Note: the PDK is modified. The flow below ran on IHP SG13G2 with a modified .lib file, in which the cells' delays, pin capacitances and power were randomly rescaled. The results are therefore not those of the original IHP SG13G2. The other PDK files (.lef, .gds, wire RC) are unchanged.

**src/rtl/mem_arbiter.sv**
```systemverilog
// mem_arbiter: round-robin arbiter sharing one registered memory port between I-cache and D-cache
module mem_arbiter #(
   parameter int ADDR_W = 28,
   parameter int LINE_W = 128
) (
   input  logic              clk,
   input  logic              rst_n,
   input  logic              ic_mem_read,
   input  logic [ADDR_W-1:0] ic_mem_addr,
   output logic [LINE_W-1:0] ic_mem_rdata,
   output logic              ic_mem_ready,
   input  logic              dc_mem_read,
   input  logic              dc_mem_write,
   input  logic [ADDR_W-1:0] dc_mem_addr,
   input  logic [LINE_W-1:0] dc_mem_wdata,
   output logic [LINE_W-1:0] dc_mem_rdata,
   output logic              dc_mem_ready,
   output logic              mem_read,
   output logic              mem_write,
   output logic [ADDR_W-1:0] mem_addr,
   output logic [LINE_W-1:0] mem_wdata,
   input  logic [LINE_W-1:0] mem_rdata,
   input  logic              mem_ready
);
   typedef enum logic [1:0] {IDLE, SERVE_I, SERVE_D} state_t;
   state_t state, state_nx;
   logic last_d;
   logic req_i, req_d, pick_d;
   assign req_i  = ic_mem_read;
   assign req_d  = dc_mem_read | dc_mem_write;
   assign pick_d = req_d & (~req_i | ~last_d);
   // next state: grant from IDLE (D wins a tie unless it went last), return to IDLE on mem_ready
   always_comb begin
      state_nx = state;
      if (state == IDLE)
         state_nx = pick_d ? SERVE_D : req_i ? SERVE_I : IDLE;
      else if (mem_ready)
         state_nx = IDLE;
   end
   // state register and round-robin history, updated when a transaction completes
   always_ff @(posedge clk or negedge rst_n) begin
      if (!rst_n) begin
         state  <= IDLE;
         last_d <= 1'b0;
      end else begin
         state <= state_nx;
         if (state != IDLE && mem_ready)
            last_d <= (state == SERVE_D);
      end
   end
   // memory request registers: loaded at the grant edge, held while serving, cleared on completion
   always_ff @(posedge clk or negedge rst_n) begin
      if (!rst_n) begin
         mem_read  <= 1'b0;
         mem_write <= 1'b0;
         mem_addr  <= '0;
         mem_wdata <= '0;
      end else if (state == IDLE) begin
         if (state_nx == SERVE_D) begin
            mem_addr  <= dc_mem_addr;
            mem_wdata <= dc_mem_wdata;
            mem_write <= dc_mem_write;
            mem_read  <= dc_mem_read & ~dc_mem_write;
         end else if (state_nx == SERVE_I) begin
            mem_addr  <= ic_mem_addr;
            mem_read  <= 1'b1;
            mem_write <= 1'b0;
         end
      end else if (mem_ready) begin
         mem_read  <= 1'b0;
         mem_write <= 1'b0;
         mem_addr  <= '0;
         mem_wdata <= '0;
      end
   end
   // response routing: only the client being served sees the memory response
   always_comb begin
      ic_mem_ready = (state == SERVE_I) & mem_ready;
      dc_mem_ready = (state == SERVE_D) & mem_ready;
      ic_mem_rdata = (state == SERVE_I) ? mem_rdata : '0;
      dc_mem_rdata = (state == SERVE_D) ? mem_rdata : '0;
   end
endmodule

```
**config.mk**
```make
export PLATFORM = ihp-sg13g2
export DESIGN_NAME = mem_arbiter
export DESIGN_NICKNAME = d
export VERILOG_FILES = /design/src/rtl/mem_arbiter.sv
export SDC_FILE = /design/constraint.sdc
export NUM_CORES = 1
export LEC_CHECK = 0
export ABC_AREA = 1
export BUFFER_PORTS_ARGS = -buffer_cell sg13g2_buf_2
export CORE_ASPECT_RATIO = 1.75
export CORE_MARGIN = 25
export CORE_UTILIZATION = 28
export DETAILED_ROUTE_END_ITERATION = 8
export LIB_FILES = /design/modified/sg13g2_stdcell_typ_1p20V_25C.lib
export PLACE_DENSITY = 0.59
export SLEW_MARGIN = 0
export SYNTH_ARGS = -nofsm -noshare
export SYNTH_HDL_FRONTEND = slang
export SYNTH_SLANG_ARGS = --single-unit
```
**constraint.sdc**
```tcl
create_clock -name clk -period 1.2 [get_ports clk]
set_clock_uncertainty 0.1 [all_clocks]
set_input_delay 0.18 -clock clk [delete_from_list [all_inputs] [get_ports clk]]
set_output_delay 0.18 -clock clk [all_outputs]
set_load 0.005 [all_outputs]
```
**ihp-sg13g2_excerpts/config.mk**
```make
# Excerpt of ihp-sg13g2/config.mk
# The design's config.mk overrides what is set with ?=.
export DONT_USE_CELLS += \
sg13g2_lgcp_1 \
sg13g2_sighold \
sg13g2_slgcp_1 \
sg13g2_dfrbp_2
export IO_PLACER_V ?= Metal2
export IO_PLACER_H ?= Metal3
export CORE_MARGIN ?= 17.5
export PLACE_DENSITY ?= 0.65
export MIN_ROUTING_LAYER    ?= Metal2
export MAX_ROUTING_LAYER    ?= Metal5
```
**ihp-sg13g2_excerpts/tech.lef**
```lef
# Excerpt of ihp-sg13g2/lef/sg13g2_tech.lef
LAYER Metal1
  TYPE ROUTING ;
  DIRECTION HORIZONTAL ;
  PITCH 0.42 ;
  WIDTH 0.16 ;
END Metal1
LAYER Metal2
  TYPE ROUTING ;
  DIRECTION VERTICAL ;
  PITCH 0.48 ;
  WIDTH 0.20 ;
END Metal2
LAYER Metal3
  TYPE ROUTING ;
  DIRECTION HORIZONTAL ;
  PITCH 0.42 ;
  WIDTH 0.20 ;
END Metal3
LAYER Metal4
  TYPE ROUTING ;
  DIRECTION VERTICAL ;
  PITCH 0.48 ;
  WIDTH 0.20 ;
END Metal4
LAYER Metal5
  TYPE ROUTING ;
  DIRECTION HORIZONTAL ;
  PITCH 0.42 ;
  WIDTH 0.20 ;
END Metal5
# Excerpt of ihp-sg13g2/lef/sg13g2_stdcell.lef
SITE CoreSite
  CLASS CORE ;
  SIZE 0.48 BY 3.78 ;
END CoreSite
```
**ihp-sg13g2_excerpts/setRC.tcl**
```tcl
# Excerpt of ihp-sg13g2/setRC.tcl
# Resistance in kohm and capacitance in pF, per um of wire. Final timing uses extracted values instead.
set_layer_rc -layer Metal2 -resistance 2.53519E-03 -capacitance 1.69121E-04
set_layer_rc -layer Metal3 -resistance 1.54329E-03 -capacitance 1.82832E-04
set_layer_rc -layer Metal4 -resistance 6.31424E-04 -capacitance 1.66454E-04
set_layer_rc -layer Metal5 -resistance 6.84051E-04 -capacitance 8.57431E-05
set_wire_rc -signal -resistance 2.07259E-03 -capacitance 1.73072E-04
set_wire_rc -clock -resistance 2.48603E-03 -capacitance 1.44812E-04
```
**ihp-sg13g2_excerpts/modified/cells.lib**
```liberty
/* modified .lib (not the original values) */
/* An excerpt, not the whole library; the values are the modified ones that the flow read. Cells:
   for some kinds of gate, the type with the most total area after synthesis of the first run. Some
   cells of the worst setup path after synthesis of the first run are included. Some of that path's
   arcs have their delay table, with only the index points near the path's slews and loads. The
   other tables are samples, cut to their first index points. Everything else is left out. */
/* /design/modified/sg13g2_stdcell_typ_1p20V_25C.lib (modified) */
library (sg13g2_stdcell_typ_1p20V_25C) {
  delay_model : table_lookup;
  capacitive_load_unit (1,pf);
  leakage_power_unit : "1pW";
  time_unit : "1ns";
  voltage_unit : "1V";
  input_threshold_pct_fall : 50;
  input_threshold_pct_rise : 50;
  nom_voltage : 1.2;
  output_threshold_pct_fall : 50;
  output_threshold_pct_rise : 50;
  slew_lower_threshold_pct_fall : 20;
  slew_lower_threshold_pct_rise : 20;
  slew_upper_threshold_pct_fall : 80;
  slew_upper_threshold_pct_rise : 80;
  power_lut_template (POWER_7x7ds1) {
    variable_1 : input_transition_time;
    variable_2 : total_output_net_capacitance;
  }
  lu_table_template (TIMING_DELAY_7x7ds1) {
    variable_1 : input_net_transition;
    variable_2 : total_output_net_capacitance;
  }
  power_lut_template (passive_POWER_7x1ds1) {
    variable_1 : input_transition_time;
  }
  cell (sg13g2_a21o_1) {
    area : 12.7008;
    cell_leakage_power : 191.538;
    pin (X) {
      direction : "output";
      function : "((A1*A2)+B1)";
      max_capacitance : 0.3;
      timing () {
        related_pin : "A1";
        timing_sense : positive_unate;
        timing_type : combinational;
        cell_rise (TIMING_DELAY_7x7ds1) {
          index_1 ("0.0186, 0.0966");
          index_2 ("0.001, 0.0234, 0.039");
          values ( \
            "0.064615, 0.121168, 0.156378", \
            "0.0933144, 0.149967, 0.185161" \
          );
        }
      }
      internal_power () {
        related_pin : "B1";
        rise_power (POWER_7x7ds1) {
          index_1 ("0.0186, 0.0966");
          index_2 ("0.001, 0.0234, 0.039");
          values ( \
            "0.00583414, 0.00622259, 0.00622393", \
            "0.00550179, 0.00583147, 0.00595664" \
          );
        }
      }
    }
    pin (A1) {
      direction : "input";
      capacitance : 0.00317957;
    }
    pin (A2) {
      direction : "input";
      capacitance : 0.00328459;
    }
    pin (B1) {
      direction : "input";
      capacitance : 0.00307901;
    }
  }
  cell (sg13g2_and2_1) {
    area : 9.072;
    cell_leakage_power : 206.415;
    pin (X) {
      direction : "output";
      function : "(A*B)";
      max_capacitance : 0.3;
      timing () {
        related_pin : "A";
        timing_sense : positive_unate;
        timing_type : combinational;
        cell_rise (TIMING_DELAY_7x7ds1) {
          index_1 ("0.0186, 0.0966, 0.174");
          index_2 ("0.001, 0.0234, 0.039");
          values ( \
            "0.0483972, 0.0986099, 0.130513", \
            "0.0718957, 0.122819, 0.154667", \
            "0.087316, 0.138842, 0.170855" \
          );
        }
      }
    }
    pin (A) {
      direction : "input";
      capacitance : 0.00274596;
    }
    pin (B) {
      direction : "input";
      capacitance : 0.00273901;
    }
  }
  cell (sg13g2_buf_2) {
    area : 9.072;
    cell_leakage_power : 230.562;
    pin (X) {
      direction : "output";
      function : "A";
      max_capacitance : 0.6;
    }
    pin (A) {
      direction : "input";
      capacitance : 0.00330027;
    }
  }
  cell (sg13g2_buf_8) {
    area : 23.5872;
    pin (X) {
      direction : "output";
      function : "A";
      max_capacitance : 2.4;
      timing () {
        related_pin : "A";
        timing_sense : positive_unate;
        timing_type : combinational;
        cell_fall (TIMING_DELAY_7x7ds1) {
          index_1 ("0.0186, 0.0966, 0.174");
          index_2 ("0.001, 0.1872");
          values ( \
            "0.0523239, 0.106725", \
            "0.0831643, 0.138569", \
            "0.103698, 0.160899" \
          );
        }
      }
    }
    pin (A) {
      direction : "input";
      capacitance : 0.0107929;
    }
  }
  cell (sg13g2_dfrbpq_1) {
    area : 48.9888;
    cell_leakage_power : 842.351;
    pin (Q) {
      direction : "output";
      function : "IQ";
      max_capacitance : 0.3;
      timing () {
        related_pin : "CLK";
        timing_sense : non_unate;
        timing_type : rising_edge;
        cell_fall (TIMING_DELAY_7x7ds1) {
          index_1 ("0.0186, 0.0966");
          index_2 ("0.001, 0.0234");
          values ( \
            "0.178971, 0.242577", \
            "0.222597, 0.286349" \
          );
        }
      }
    }
    pin (CLK) {
      direction : "input";
      capacitance : 0.00318513;
      internal_power () {
        rise_power (passive_POWER_7x1ds1) {
          index_1 ("0.0186, 0.0966, 0.174");
          values ( \
            "0.0133666, 0.0128992, 0.0129311" \
          );
        }
      }
    }
    pin (D) {
      direction : "input";
      capacitance : 0.00163256;
    }
    pin (RESET_B) {
      direction : "input";
      capacitance : 0.00584966;
    }
    ff (IQ,IQN) {
      clear : "RESET_B'";
      clocked_on : "CLK";
      next_state : "D";
    }
  }
  cell (sg13g2_inv_1) {
    area : 5.4432;
    cell_leakage_power : 66.7834;
    pin (Y) {
      direction : "output";
      function : "!(A)";
      max_capacitance : 0.3;
      timing () {
        related_pin : "A";
        timing_sense : negative_unate;
        timing_type : combinational;
        cell_rise (TIMING_DELAY_7x7ds1) {
          index_1 ("0.0186, 0.0966");
          index_2 ("0.001, 0.0234, 0.039");
          values ( \
            "0.0271454, 0.112064, 0.169141", \
            "0.0525801, 0.16814, 0.227491" \
          );
        }
      }
    }
    pin (A) {
      direction : "input";
      capacitance : 0.00289612;
    }
  }
  cell (sg13g2_nand2_1) {
    area : 7.2576;
    pin (Y) {
      direction : "output";
      function : "!(A*B)";
      max_capacitance : 0.3;
      timing () {
        related_pin : "A";
        timing_sense : negative_unate;
        timing_type : combinational;
        cell_rise (TIMING_DELAY_7x7ds1) {
          index_1 ("0.0186, 0.0966");
          index_2 ("0.001, 0.0234, 0.039");
          values ( \
            "0.0206734, 0.0790429, 0.118387", \
            "0.0397721, 0.117857, 0.158605" \
          );
        }
      }
    }
    pin (A) {
      direction : "input";
      capacitance : 0.00349198;
    }
    pin (B) {
      direction : "input";
      capacitance : 0.00360353;
    }
  }
  cell (sg13g2_nand2_2) {
    area : 10.8864;
    pin (Y) {
      direction : "output";
      function : "!(A*B)";
      max_capacitance : 0.6;
      timing () {
        related_pin : "A";
        timing_sense : negative_unate;
        timing_type : combinational;
        cell_rise (TIMING_DELAY_7x7ds1) {
          index_1 ("0.0186, 0.0966");
          index_2 ("0.001, 0.0468, 0.078");
          values ( \
            "0.0186048, 0.0788907, 0.11836", \
            "0.0354644, 0.11771, 0.158549" \
          );
        }
      }
    }
    pin (A) {
      direction : "input";
      capacitance : 0.00676586;
    }
    pin (B) {
      direction : "input";
      capacitance : 0.00691289;
    }
  }
  cell (sg13g2_nand2b_1) {
    area : 9.072;
    pin (Y) {
      direction : "output";
      function : "!(!A_N*B)";
      max_capacitance : 0.3;
      timing () {
        related_pin : "B";
        timing_sense : negative_unate;
        timing_type : combinational;
        cell_rise (TIMING_DELAY_7x7ds1) {
          index_1 ("0.0186, 0.0966");
          index_2 ("0.001, 0.0234");
          values ( \
            "0.0238026, 0.0823434", \
            "0.0476287, 0.121783" \
          );
        }
      }
    }
    pin (A_N) {
      direction : "input";
      capacitance : 0.00271304;
    }
    pin (B) {
      direction : "input";
      capacitance : 0.0036607;
    }
  }
  cell (sg13g2_nand3_1) {
    area : 9.072;
    cell_leakage_power : 142.111;
    pin (Y) {
      direction : "output";
      function : "!(A*B*C)";
      max_capacitance : 0.3;
      timing () {
        related_pin : "A";
        timing_sense : negative_unate;
        timing_type : combinational;
        cell_fall (TIMING_DELAY_7x7ds1) {
          index_1 ("0.0186, 0.0966");
          index_2 ("0.001, 0.0234, 0.039");
          values ( \
            "0.0399759, 0.164021, 0.248708", \
            "0.0631727, 0.197544, 0.282713" \
          );
        }
      }
    }
    pin (A) {
      direction : "input";
      capacitance : 0.00348452;
    }
    pin (B) {
      direction : "input";
      capacitance : 0.00364148;
    }
    pin (C) {
      direction : "input";
      capacitance : 0.0036048;
    }
  }
  cell (sg13g2_nor2_1) {
    area : 7.2576;
    cell_leakage_power : 99.5082;
    pin (Y) {
      direction : "output";
      function : "!(A+B)";
      max_capacitance : 0.3;
      internal_power () {
        related_pin : "B";
        rise_power (POWER_7x7ds1) {
          index_1 ("0.0186, 0.0966");
          index_2 ("0.001, 0.0234, 0.039");
          values ( \
            "0.00283408, 0.00336417, 0.00336735", \
            "0.00272824, 0.0030428, 0.00308786" \
          );
        }
      }
    }
    pin (A) {
      direction : "input";
      capacitance : 0.00364882;
    }
    pin (B) {
      direction : "input";
      capacitance : 0.00350287;
    }
  }
  cell (sg13g2_nor2_2) {
    area : 10.8864;
    pin (Y) {
      direction : "output";
      function : "!(A+B)";
      max_capacitance : 0.3;
      timing () {
        related_pin : "B";
        timing_sense : negative_unate;
        timing_type : combinational;
        cell_rise (TIMING_DELAY_7x7ds1) {
          index_1 ("0.0186, 0.0966");
          index_2 ("0.001, 0.0234, 0.039");
          values ( \
            "0.0347882, 0.111235, 0.162372", \
            "0.0577751, 0.149231, 0.201516" \
          );
        }
      }
    }
    pin (A) {
      direction : "input";
      capacitance : 0.00696398;
    }
    pin (B) {
      direction : "input";
      capacitance : 0.00672518;
    }
  }
  cell (sg13g2_o21ai_1) {
    area : 9.072;
    cell_leakage_power : 135.505;
    pin (Y) {
      direction : "output";
      function : "!((A1+A2)*B1)";
      max_capacitance : 0.3;
      timing () {
        related_pin : "A1";
        timing_sense : negative_unate;
        timing_type : combinational;
        cell_rise (TIMING_DELAY_7x7ds1) {
          index_1 ("0.0186, 0.0966");
          index_2 ("0.001, 0.0234");
          values ( \
            "0.090236, 0.301896", \
            "0.12872, 0.345643" \
          );
        }
      }
    }
    pin (A1) {
      direction : "input";
      capacitance : 0.00360756;
    }
    pin (A2) {
      direction : "input";
      capacitance : 0.00357444;
    }
    pin (B1) {
      direction : "input";
      capacitance : 0.0034343;
    }
  }
}
```
(results with the modified .lib)
* Word level (Yosys, flattened, before mapping)
Cells that the tools add are included. W data, S select, Z words.
Word-level totals: flip-flop bits (word level) 161, bits in latches 0, memory bits (writable) 0, ROM bits 0, input port bits 318, output and inout bits 416, memories 0
Operators by class: $add $sub $neg 0, $mul 0, div/mod/pow operators 0, order comparisons 0, equal/unequal tests 6, shifts and indexed selects 0, multiplexer cells 20, bitwise operators 9, reductions and logical operators 6
Operators by type and width (number):
- $mux W128 | 5
- $mux W28 | 4
- $mux W1 | 8
- $mux W2 | 3
- $and A1 B1 Y1 | 4
- $eq A2 B1 Y1 const B | 2
- $eq A2 B2 Y1 const B | 2
- $reduce_and A2 Y1 | 2
- $reduce_bool A2 Y1 | 2
- $ne A3 B1 Y1 const B | 1
- $not A1 Y1 | 3
- $logic_not A2 Y1 | 1
- $ne A2 B1 Y1 const B | 1
- $or A1 B1 Y1 | 2
- $logic_and A1 B1 Y1 | 1

* Logic depth before layout (Yosys ltp)
Gate-level depths: netlist of the first run.
depth in word-level cells 9, mapped depth 11

* Worst setup path before layout of the first run
No wires, ideal clock.
kind register to register, start reg state[1], end reg mem_addr[10], data arrival time 0.888 ns, required time 0.965 ns, slack 0.077 ns, stages on the path, launching flop included 11, path buffers 3, clock period less this slack 1.123 ns, path through dfrbpq_1 nor2_2 nand3_1 buf_1 nand2_2 nand2_1 buf_4 buf_8 nand2b_1 nand3_1 nand2_1
On the way: longest elaborated chain between the ends 5, elaborated cells on any way between the ends 10, classes of those cells eq/ne: 3; mux: 4; reduce/logical: 3
Ends and longest elaborated chain:
- start, declared | RTL line 26 | state_t state, state_nx;
- start signal, assigned | RTL line 46 | state <= state_nx;
- $logic_not A2 Y1 or $mux W2 (tied branches) | RTL line 35, 58, 37
- $mux W2 | RTL line 35 | if (state == IDLE)
- $eq A2 B2 Y1 or $eq A2 B1 Y1 (tied branches) | RTL line 59, 64
- $ne A3 B1 Y1 (no line) or $mux W28 (tied branches)
- $reduce_and A2 Y1 (no line) or $mux W28 (tied branches)
- end signal, assigned | RTL line 60 | mem_addr <= dc_mem_addr;
- end signal, assigned | RTL line 65 | mem_addr <= ic_mem_addr;
- end, declared | RTL line 20 | output logic [ADDR_W-1:0] mem_addr,
Several ways; a longest one is shown, not always the timed one. A chain may end at the register's enable or synchronous reset.

* Worst setup path after layout of the first run
start reg state[1], end out ic_mem_rdata[123]
On the way: longest elaborated chain between the ends 2
Ends and longest elaborated chain:
- $eq A2 B1 Y1 | RTL line 80 | ic_mem_rdata = (state == SERVE_I) ? mem_rdata : '0;
- $mux W128 | RTL line 80
- end, declared | RTL line 10 | output logic [LINE_W-1:0] ic_mem_rdata,
No other way between the ends.

* Cells and area after synthesis of the first run, for the excerpt's cell types
Instances and area:
- dfrbpq_1 | number 161, total area 7887.2 um^2
- nor2_1 | number 260, total area 1887.0 um^2
- a21o_1 | number 130, total area 1651.1 um^2
- inv_1 | number 161, total area 876.4 um^2
- nand3_1 | number 57, total area 517.1 um^2
- nand2_1 | number 65, total area 471.7 um^2
- buf_2 | number 35, total area 317.5 um^2
- nand2b_1 | number 29, total area 263.1 um^2
- buf_8 | number 4, total area 94.3 um^2
- nand2_2 | number 2, total area 21.8 um^2
- and2_1 | number 2, total area 18.1 um^2
- nor2_2 | number 1, total area 10.9 um^2
- o21ai_1 | number 1, total area 9.1 um^2
- other types (7) | number 170, total area 1500.5 um^2
- all cells | number 1078, total area 15525.8 um^2

* Slew, load and delay along the worst setup path after synthesis of the first run
No wires, ideal clock.
Start of the path: kind register to register, launch clock arrival 0.0000 ns
Arc by arc:
- dfrbpq_1 | pins CLK->Q, edge in and out rise->fall, input slew 0.0000 ns, fanout 4, output load 0.0162 pF, cell delay 0.2116 ns
- nor2_2 | pins B->Y, edge in and out fall->rise, input slew 0.0672 ns, fanout 5, output load 0.0203 pF, cell delay 0.1229 ns
- nand3_1 | pins B->Y, edge in and out rise->fall, input slew 0.1182 ns, fanout 1, output load 0.0028 pF, cell delay 0.0874 ns
- buf_1 | pins A->X, edge in and out fall->fall, input slew 0.0544 ns, fanout 4, output load 0.0160 pF, cell delay 0.0872 ns
- nand2_2 | pins A->Y, edge in and out fall->rise, input slew 0.0487 ns, fanout 4, output load 0.0138 pF, cell delay 0.0443 ns
- nand2_1 | pins B->Y, edge in and out rise->fall, input slew 0.0432 ns, fanout 1, output load 0.0045 pF, cell delay 0.0526 ns
- buf_4 | pins A->X, edge in and out fall->fall, input slew 0.0494 ns, fanout 9, output load 0.0458 pF, cell delay 0.0901 ns
- buf_8 | pins A->X, edge in and out fall->fall, input slew 0.0412 ns, fanout 10, output load 0.0352 pF, cell delay 0.0713 ns
- nand2b_1 | pins B->Y, edge in and out fall->rise, input slew 0.0244 ns, fanout 1, output load 0.0035 pF, cell delay 0.0323 ns
- nand3_1 | pins A->Y, edge in and out rise->fall, input slew 0.0272 ns, fanout 1, output load 0.0034 pF, cell delay 0.0562 ns
- nand2_1 | pins A->Y, edge in and out fall->rise, input slew 0.0562 ns, fanout 1, output load 0.0016 pF, cell delay 0.0318 ns
End of the path: data arrival time 0.8877 ns, required time 0.9648 ns, slack 0.0771 ns

(results with the modified .lib)
==> results of run 1 <==
[flip-flops by register name, indices dropped and copies added (netlist names)]
| signal | cells |
|---|---|
| mem_addr | 28 |
| mem_write | 1 |
| mem_read | 1 |
| last_d | 1 |
| state | 2 |
| mem_wdata | 128 |
[metal layers]
| metal | vias up | GRT usage (%) | share of wire [%] |
|---|---|---|---|
| Metal3 | 526 | 22.8 | 52 |
| Metal4 | 37 | 3.23 | 9.4 |
| Metal2 | 5281 | 23.8 | 38 |
| Metal1 | 5262 | - | - |
| Metal5 | - | 0 | 0.13 |
[area by class of cell]
class | count | area [µm²]
timing repair buffer | 954 | 11000
antenna | 2 | 10.9
clock buffer | 50 | 2230
inverter | 163 | 904
fill | 2904 | 25600
multi-input combinational | 681 | 7270
sequential | 161 | 7890
[synthesized netlist by cell type]
cell type / n
inv_1: 161
nor2b_1: 129
nor2_2: 1
inv_2: 2
buf_1: 32
and2_1: 2
o21ai_1: 1
nand3b_1: 1
nand2b_1: 29
buf_4: 2
a21o_1: 130
nor2_1: 260
dfrbpq_1: 161
a21oi_1: 3
a21oi_2: 1
nand2_1: 65
buf_2: 35
buf_8: 4
nand3_1: 57
nand2_2: 2
[worst min path at each step]
stage / from / end / cells after the start
2_1_floorplan: rst_n / last_d$_DFFE_PN0P_ / 0
3_3_place_gp: mem_addr[24]$_DFFE_PN0P_ / mem_addr[24]$_DFFE_PN0P_ / 2
3_5_place_dp: mem_addr[10]$_DFFE_PN0P_ / mem_addr[10]$_DFFE_PN0P_ / 2
4_1_cts: dc_mem_wdata[13] / mem_wdata[13]$_DFFE_PN0P_ / 3
5_1_grt: dc_mem_wdata[126] / mem_wdata[126]$_DFFE_PN0P_ / 3
6_report: dc_mem_wdata[106] / mem_wdata[106]$_DFFE_PN0P_ / 3
[worst max-delay path: cells and delay by family, from the launching register on]
kind,cells,cell delay (ps)
buffers and inverters,6,430
DFF,1,200
and+or+nand+nor,2,160
[what timing repair did]
item	in CTS	in global routing
hold buffers	0	5
hold endpoints to repair	0	5
gates resized for setup	290	270
pin swaps	7	8
setup buffers	12	19
setup endpoints to repair	267	413
gates cloned	0	0
[report_power, final]
part           internal [W]  total, W  switching [W]
sequential           0.0125    0.0133       0.000812
combinational       0.00957    0.0170        0.00747
clock               0.00653   0.00901        0.00248
[metrics by stage]
step	total power [W]	hold WS, ps
3_5_place_dp	0.0255	219
5_1_grt	0.0407	0.634
4_1_cts	0.0366	2.40
2_1_floorplan	0.0180	193
6_report	0.0393	39.9
3_3_place_gp	0.0255	214
[cells in the final DEF (no fill, tap or decap), types with 25 or more instances in the layout]
master / instances
nor2_2: 236
buf_2: 769
inv_1: 160
nor2b_1: 50
nand3_1: 57
buf_8: 91
dfrbpq_1: 159
nor2_1: 25
a21o_1: 130
nand2_1: 55
nand2b_1: 28
buf_1: 39
buf_4: 25
buf_16: 75
nor2b_2: 79
[cells by family (layout without fill, tap and decap cells)]
family | Yosys count | after routing | share of synthesized area, %
simple gates | 546 | 546 | 28.2
compound gates | 135 | 135 | 11.0
other cells | 0 | 2 | 0
flops | 161 | 161 | 50.8
buf+inv | 236 | 1167 | 10.1
==> out/metrics.yaml, run 1 <==
status: "complete, but fails checks"
antenna_found_initial: 3
reg2regPathDepth: 11
ys.warnings.count: 1
place_ws_ps: -62.8
synth_cells: 1078
pin_count: 734
setup_viol: 379
hold_path.class: "input pin to flop"
finalMaxSlewViolations: 0
num_rows: 82
ctsLongestPathBuffers: 3
cp_slowest_stage_delay_ps: 200
violations: "max-fanout violations, negative setup slack"
cts_sinks: 161
syn_avg_cell_area_um2: 14.4
period_share_pct: 112
grt_usage_pct: 12.4
crit_end: "ic_mem_rdata[123]"
relSlewSlack_pct: 91.0
drive_above_1_share_pct: 64.5
metal3WireLength_um: 43600
clkLatencyLatePin_ps: 250
taps: 0
wl_um: 83200
ys_ff_latch: 161
r2r_slack_ps: -80
area_growth_pct: 88.9
synthDistinctLibCells: 20
grt_pass1_vias: 11200
vias: 11100
core_um2: 54900
finalNonFillerCells: 2011
drt_iter0_markers: 879
cts_tree: "done"
powerDensity_nw_per_um2: 1340
fin_ws_ps: -142
drv_cap: 0
worstPathArrival_ps: 1060
drt-metal2-wl_um: 31700
end_kind: "output port"
die_y_um: 362
drv_fanout: 1
startpoint_type: "flop"
leakage_nw: 3370
rr_endpoint: "mem_wdata[98]$_DFFE_PN0P_"
utilization_pct: 53.4
clk_pin_slew_ps: 20
placed_cells: 1928
numCtsBuffers: 49
synth_area_um2: 15500
syn_nets: 1396
post_drt_wl_per_cell_um: 41.4
crit_chain: "buf_2 > nand2b_2 > buf_8 > buf_16 > buf_16 > buf_16 > nor2_2 > buf_2"
io_buffers: 733
hold_viol: 0
crit-reg2reg-launch: "state[0]$_DFF_PN0_"
ant_nets: 0
cts_root_buf: "buf_16"
cp_slowest_cell: "dfrbpq_2"
post_drt_via_cell_ratio: 5.52
finalSetupTns_ps: -26310
yosys-top-cells-area: "dfrbpq_1 (51%), nor2_1 (12%), a21o_1 (11%), nor2b_1 (7.5%), inv_1 (5.6%)"
grt_pass1_wl_um: 106000
nNetsFinal: 2328
metal4_length_um: 7820
synth_top_area_cell: "dfrbpq_1"
postLayoutCellArea_um2: 29300
overflow: 0
peakVddDrop_v: 0.0218
placed_area_um2: 23700
critPathLaunch: "state[1]$_DFF_PN0_"
die_area_um2: 82400
required_ps: 920
initial_core_util_pct: 28.3
path_common_cell: "buf_16"
crit_fanout: 8
dpl.hpwl_um: 70000
synth_top_area_share_pct: 50.8
drc: 0
die_w_um: 228
fin_crit_ps: 1340
max_freq_mhz: 745
place_congestion: 0.737
grt_start_max_net_pins: 17
tightest_slew_ps: 226
htreeDepth: 5
seq_area_frac_synth_pct: 50.8
critPathKind: "flop to output port"
drtPass1Iterations: 5
rsz0062_at_grt: "yes"
Note: power is estimated with default switching activity, not from simulation.
==> run 2: changes to the inputs <==
==> constraint.sdc (replaced) <==
create_clock -name clk -period 1.2 [get_ports clk]
set_clock_uncertainty 0.1 [all_clocks]
set_input_delay 0.12 -clock clk [delete_from_list [all_inputs] [get_ports clk]]
set_output_delay 0.12 -clock clk [all_outputs]
set_load 0.005 [all_outputs]
(results with the modified .lib)
==> run 2 against run 1 <==
  * The run still ends with max-fanout violations, negative setup slack unresolved
  * Maximum frequency up 1.4%
  * Cell area grew 8.2%
  * First-iteration DRC count up 13%
  * Cell count up 7.5%
  * Largest cell class unchanged
  * Largest power group unchanged
==> out/metrics.yaml, run 2 (synthesized netlist as in run 1, its figures left out) <==
status: "complete, but fails checks"
violations: "max-fanout violations, negative setup slack"
required_ps: 1220  # +300 ps
drive_above_1_share_pct: 58.9  # -5.7 points
vias: 12300  # +11%
nNetsFinal: 2477  # +6.4%
period_share_pct: 110  # -1.5 points
post_drt_wl_per_cell_um: 42.1  # +1.8%
die_area_um2: 82400  # unchanged
finalMaxSlewViolations: 0  # unchanged
grt_pass1_vias: 12200  # +8.1%
pin_count: 734  # unchanged
end_kind: "flop"
worstPathArrival_ps: 1350  # +290 ps
relSlewSlack_pct: 90.5  # -0.45 points
clkLatencyLatePin_ps: 250  # about the same
startpoint_type: "flop"
grt_pass1_wl_um: 113000  # +6.8%
layout_common_cells: "buf_2 (773), nor2_2 (247), inv_1 (160), dfrbpq_1 (159), dlygate4sd3_1 (156)"
ctsLongestPathBuffers: 3  # unchanged
largest_register_ffs: 128  # unchanged
setup_viol: 340  # -10%
grt_usage_pct: 13.1  # +0.69 points
finalNonFillerCells: 2161  # +7.5%
numCtsBuffers: 49  # unchanged
taps: 0  # unchanged
post_drt_via_cell_ratio: 5.70  # +3.2%
initial_core_util_pct: 28.3  # unchanged
cts_root_buf: "buf_16"
drv_fanout: 1  # unchanged
ant_nets: 0  # unchanged
fin_ws_ps: -124  # +18.5 ps
top_register: "mem_wdata"
powerDensity_nw_per_um2: 1260  # -5.9%
io_buffers: 733  # unchanged
overflow: 0  # unchanged
place_congestion: 0.735  # -0.39%
drv_cap: 0  # unchanged
total_power_w: 0.0401  # +1.9%
wl_um: 91000  # +9.3%
tightest_slew_ps: 237  # +11.3 ps
placed_cells: 1911  # -0.88%
crit_fanout: 7  # -1
final-seq-area_um2: 7890  # unchanged
drc: 0  # unchanged
die_y_um: 362  # unchanged
fin_crit_ps: 1320  # -18.5 ps
clk_pin_slew_ps: 20  # about the same
dpl.hpwl_um: 69400  # -0.82%
htreeDepth: 5  # unchanged
cts_tree: "done"
drtPass1Iterations: 4  # -1
hold_path.class: "input pin to flop"
hold_viol: 0  # unchanged
cp_slowest_cell: "dfrbpq_2"
cts_sinks: 161  # unchanged
layout_commonest_cell: "buf_2"
antenna_found_initial: 3  # unchanged
critPathKind: "flop to flop"
max_freq_mhz: 756  # +1.4%
core_um2: 54900  # unchanged
area_growth_pct: 104
fill_cells: 2656  # -8.5%
leakage_nw: 3180  # -5.7%
reg_top3: "mem_wdata: 128 flops, mem_addr: 28 flops, state: 2 flops"
die_w_um: 228  # unchanged
rsz0062_at_grt: "yes"
num_rows: 82  # unchanged
peakVddDrop_v: 0.0274  # +26%
drt_iter0_markers: 992  # +13%
grt_start_max_net_pins: 17  # unchanged
crit_chain: "buf_1 > nor2_2 > nand3_1 > buf_1 > nand2_2 > nand2_2 > buf_4 > buf_8 > buf_8 > nand2b_1 > nand3_1 > nand2_1"
cp_slowest_stage_delay_ps: 220  # +20 ps
multiInputGateArea_um2: 7250  # -0.17%
run 2: cell count changes in the layout (fill, tap and decap cells not counted), moves of 4 or more:
cell / delta
nor2_2: +11
buf_16: +14
nor2b_1: +5
nor2_1: -11
buf_1: +21
dlygate4sd3_1: +151
buf_2: +4
buf_4: -11
nor2b_2: -5
buf_8: -30
nand2_1: +8
nand2_2: -8
run 2: final cells by class:
cell class,instances,area share (%)
Timing Repair Buffer,1103,42.3
Sequential cell,161,24.9
Multi-Input combinational cell,681,22.9
Clock buffer,50,7.03
Inverter,163,2.86
Antenna cell,3,0.0514
run 2: critical path, delay by kind of cell, from the launching register on:
kind	cells	cell delay, ps
and+or+nand+nor	7	510
buffers and inverters	5	370
DFF	1	220
run 2: stage by stage:
stage	TNS [ps]	area, µm²	hold WS, ps	util, %	setup slack (ps)
2_1_floorplan	0	15500	133	-	77.1
3_3_place_gp	-32.2	23400	216	42.6	-16.0
3_5_place_dp	-227	23400	217	42.6	-30.1
4_1_cts	-19490	30000	1.67	54.7	-108
5_1_grt	-44210	31700	31.6	57.8	-185
6_report	-18860	31700	22.9	57.8	-124
run 2: where the power goes:
part / internal [W] / switching [W] / total (W)
clock: 0.00653 / 0.00252 / 0.00905
sequential: 0.0125 / 0.000875 / 0.0133
combinational: 0.00983 / 0.00786 / 0.0177
run 2: final timing paths:
kind                                    startpoint                         to  slack, ps  cells past startpoint
max                             state[0]$_DFF_PN0_   mem_addr[17]$_DFFE_PN0P_       -120                     12
min reg2reg                mem_addr[4]$_DFFE_PN0P_    mem_addr[4]$_DFFE_PN0P_        220                      2
min                                 ic_mem_addr[5]    mem_addr[5]$_DFFE_PN0P_         20                      4
max in group asynchronous                    rst_n   mem_addr[17]$_DFFE_PN0P_        540                      3
min in group asynchronous                    rst_n  mem_wdata[61]$_DFFE_PN0P_        140                      2
max reg2reg                     state[0]$_DFF_PN0_   mem_addr[17]$_DFFE_PN0P_       -120                     12
run 2: repair_timing:
| action | CTS | global route |
|---|---|---|
| setup endpoints to repair | 281 | 413 |
| endpoints found under the hold margin | 155 | 0 |
| resized for setup | 324 | 222 |
| pin swaps | 4 | 4 |
| hold buffers | 156 | 0 |
| setup buffers | 17 | 26 |
run 2: layer usage:
layer | up-vias | global-route usage [%] | wire length, µm
Metal5 | - | 0.0595 | 206
Metal4 | 31 | 3.88 | 9790
Metal3 | 723 | 23.4 | 45600
Metal2 | 5994 | 25.4 | 35300
Metal1 | 5573 | - | -
==> run 3: changes to the inputs <==
PLACE_DENSITY = 0.69   (was 0.59)
(results with the modified .lib)
==> run 3 against run 2 <==
  * The flow still finishes with violations (max-fanout violations, negative setup slack)
  * Non-clock buffer count down 10
  * Critical path depth down 4
  * Die area unchanged
  * Register-to-register slack better by 20 ps
  * Largest cell class unchanged
  * Wire length up 4.0%
  * Via count up 4.6%
  * Global-route usage about the same
  * Total power up 5.8%
  * Critical path type is now flop to output port
  * Flip-flop and latch count unchanged
  * Sequential share of layout area down 0.77 points
  * Count of clock-buffer cells in the layout unchanged
  * Worst setup slack worse by 12 ps
  * Largest power group unchanged
  * Critical endpoint is now dc_mem_rdata[51]
==> out/metrics.yaml, run 3 (synthesized netlist as in run 1, its figures left out) <==
cts_root_buf: "buf_16"
critPathKind: "flop to output port"
metal3WireLength_um: 44000  # -3.6%
cp_slowest_stage_delay_ps: 220  # about the same
placed_area_um2: 23300  # -0.40%
hold_viol: 0  # unchanged
cts_sinks: 161  # unchanged
holdPathEnd: "mem_addr[26]$_DFFE_PN0P_"
dpl.hpwl_um: 65700  # -5.4%
io_buffers: 733  # unchanged
pin_count: 734  # unchanged
grt_pass1_wl_um: 114000  # +0.76%
layout_common_cells: "buf_2 (758), nor2_2 (248), inv_1 (160), dfrbpq_1 (159), dlygate4sd3_1 (146)"
reg2regPathDepth: 11  # -1
rsz0062_at_grt: "yes"
finalMaxSlewViolations: 0  # unchanged
powerDensity_nw_per_um2: 1290  # +2.5%
clockPowerShare_pct: 21.6  # -1.0 points
die_w_um: 228  # unchanged
r2r_slack_ps: -100  # +20 ps
hold_path.class: "input pin to flop"
startpoint_type: "flop"
numCtsBuffers: 49  # unchanged
post_drt_via_cell_ratio: 6.00  # +5.2%
cp_slowest_cell: "dfrbpq_2"
die_y_um: 362  # unchanged
grt_pass1_vias: 12200  # -0.066%
fin_crit_ps: 1340  # +11.9 ps
ant_nets: 0  # unchanged
peakVddDrop_v: 0.0299  # +9.3%
worstPathArrival_ps: 1120  # -230 ps
core_um2: 54900  # unchanged
crit-reg2reg-launch: "state[0]$_DFF_PN0_"
top_register: "mem_wdata"
p_seq_share_pct: 31.7  # -1.6 points
clk_pin_slew_ps: 20  # about the same
setup_viol: 397  # +17%
violations: "max-fanout violations, negative setup slack"
crit_fanout: 8  # +1
end_kind: "output port"
path_common_cell: "buf_16"
max_freq_mhz: 749  # -0.89%
rr_endpoint: "mem_addr[10]$_DFFE_PN0P_"
wl_um: 94600  # +4.0%
drtPass1Iterations: 5  # +1
p_sw_w: 0.0121  # +7.8%
overflow: 0  # unchanged
postLayoutCellArea_um2: 32800  # +3.2%
place_congestion: 0.737  # +0.39%
tightest_slew_ps: 229  # -7.77 ps
area_growth_pct: 111
grt_usage_pct: 13.1  # about the same
antenna_found_initial: 2  # -1
min-delay-start: "ic_mem_addr[26]"
comb_power_share_pct: 46.6  # +2.5 points
drc: 0  # unchanged
clkLatencyLatePin_ps: 250  # about the same
die_area_um2: 82400  # unchanged
finalSetupTns_ps: -19810  # -952 ps
hold_depth: 4  # unchanged
drive_above_1_share_pct: 61.9  # +3.0 points
initial_core_util_pct: 28.3  # unchanged
drv_cap: 0  # unchanged
ctsLongestPathBuffers: 3  # unchanged
holdWs_ps: 26.5  # +3.62 ps
drt-metal2-wl_um: 39300  # +11%
nNetsFinal: 2467  # -0.40%
period_share_pct: 111  # +0.99 points
reg_top3: "mem_wdata: 128 flops, mem_addr: 28 flops, state: 2 flops"
post_drt_wl_per_cell_um: 44.0  # +4.5%
largest_register_ffs: 128  # unchanged
drt_iter0_markers: 1345  # +36%
drv_fanout: 1  # unchanged
vias: 12900  # +4.6%
power_switching_share_pct: 28.6  # +0.54 points
num_rows: 82  # unchanged
taps: 0  # unchanged
relSlewSlack_pct: 90.9  # +0.31 points
status: "complete, but fails checks"
fin_ws_ps: -135  # -11.9 ps
required_ps: 980  # -240 ps
metal4_length_um: 11100  # +13%
htreeDepth: 5  # unchanged
p_int_w: 0.0303  # +5.0%
total_power_w: 0.0424  # +5.8%
grt_start_max_net_pins: 17  # unchanged
cts_tree: "done"
layout_commonest_cell: "buf_2"
crit_chain: "buf_8 > inv_8 > nand2_2 > buf_16 > buf_16 > buf_16 > nor2_2 > buf_2"
leakage_nw: 3150  # -0.79%
## run 3: changes by cell type in the layout (fill, tap and decap cells not counted), moves of 8 or more
| cell | previous run | this run |
|---|---|---|
| buf_1 | 60 | 52 |
| buf_16 | 89 | 117 |
| buf_2 | 773 | 758 |
| dlygate4sd3_1 | 156 | 146 |
| nand2_1 | 63 | 52 |
| nand2_2 | 4 | 15 |
| nor2b_1 | 55 | 19 |
| nor2b_2 | 74 | 110 |
## run 3: worst max-delay path, delay by kind of cell, from the launching register on
family / cells / cell delay (ps)
flip-flops: 1 / 220
buffers and inverters: 6 / 450
AND/OR/NAND/NOR: 2 / 190
## run 3: area by class of cell
class | count | area, µm²
clock buffer | 50 | 2230
inverter | 163 | 907
fill | 2425 | 22100
multi-input combinational | 681 | 7440
sequential | 161 | 7890
antenna | 2 | 10.9
timing repair buffer | 1093 | 14300
## run 3: how the worst max path moves through the flow
stage | from | endpoint | slack, ps | depth (start not counted)
3_5_place_dp | state[0]$_DFF_PN0_ | mem_wdata[70]$_DFFE_PN0P_ | -60 | 8
5_1_grt | state[1]$_DFF_PN0_ | ic_mem_rdata[125] | -200 | 8
4_1_cts | state[1]$_DFF_PN0_ | ic_mem_rdata[89] | -140 | 8
6_report | state[0]$_DFF_PN0_ | dc_mem_rdata[51] | -140 | 8
3_3_place_gp | state[0]$_DFF_PN0_ | mem_addr[23]$_DFFE_PN0P_ | -10 | 8
2_1_floorplan | state[1]$_DFF_PN0_ | mem_addr[10]$_DFFE_PN0P_ | 80 | 10
## run 3: metrics by stage
step                      std cells  setup WS, ps  util (%)
after global placement         1904         -9.73      42.5
after detailed placement       1905         -62.5      42.5
after CTS                      2123          -136      55.1
after global routing           2150          -200      59.7
final                          2150          -135      59.7
after floorplan                1078          77.1         -
## run 3: power groups by stage
stage                     Sequential (W)  Combinational [W]  Clock, W
after floorplan                   0.0131            0.00484         0
after global placement            0.0132             0.0114         0
after detailed placement          0.0133             0.0115         0
after CTS                         0.0133             0.0152   0.00911
after global routing              0.0136             0.0205   0.00946
final                             0.0134             0.0198   0.00917
## run 3: what timing repair did
action / CTS / global route
pin swaps: 16 / 17
gates resized for setup: 390 / 293
hold buffers: 146 / 0
endpoints found under the setup margin: 316 / 415
setup buffers: 24 / 25
endpoints found under the hold margin: 146 / 0
## run 3: metal layers
metal	vias up	GRT usage, %	part of all wire (%)
Metal5	-	0	0.19
Metal1	5559	-	-
Metal3	1006	21.7	47
Metal4	30	3.35	12
Metal2	6298	28.1	42
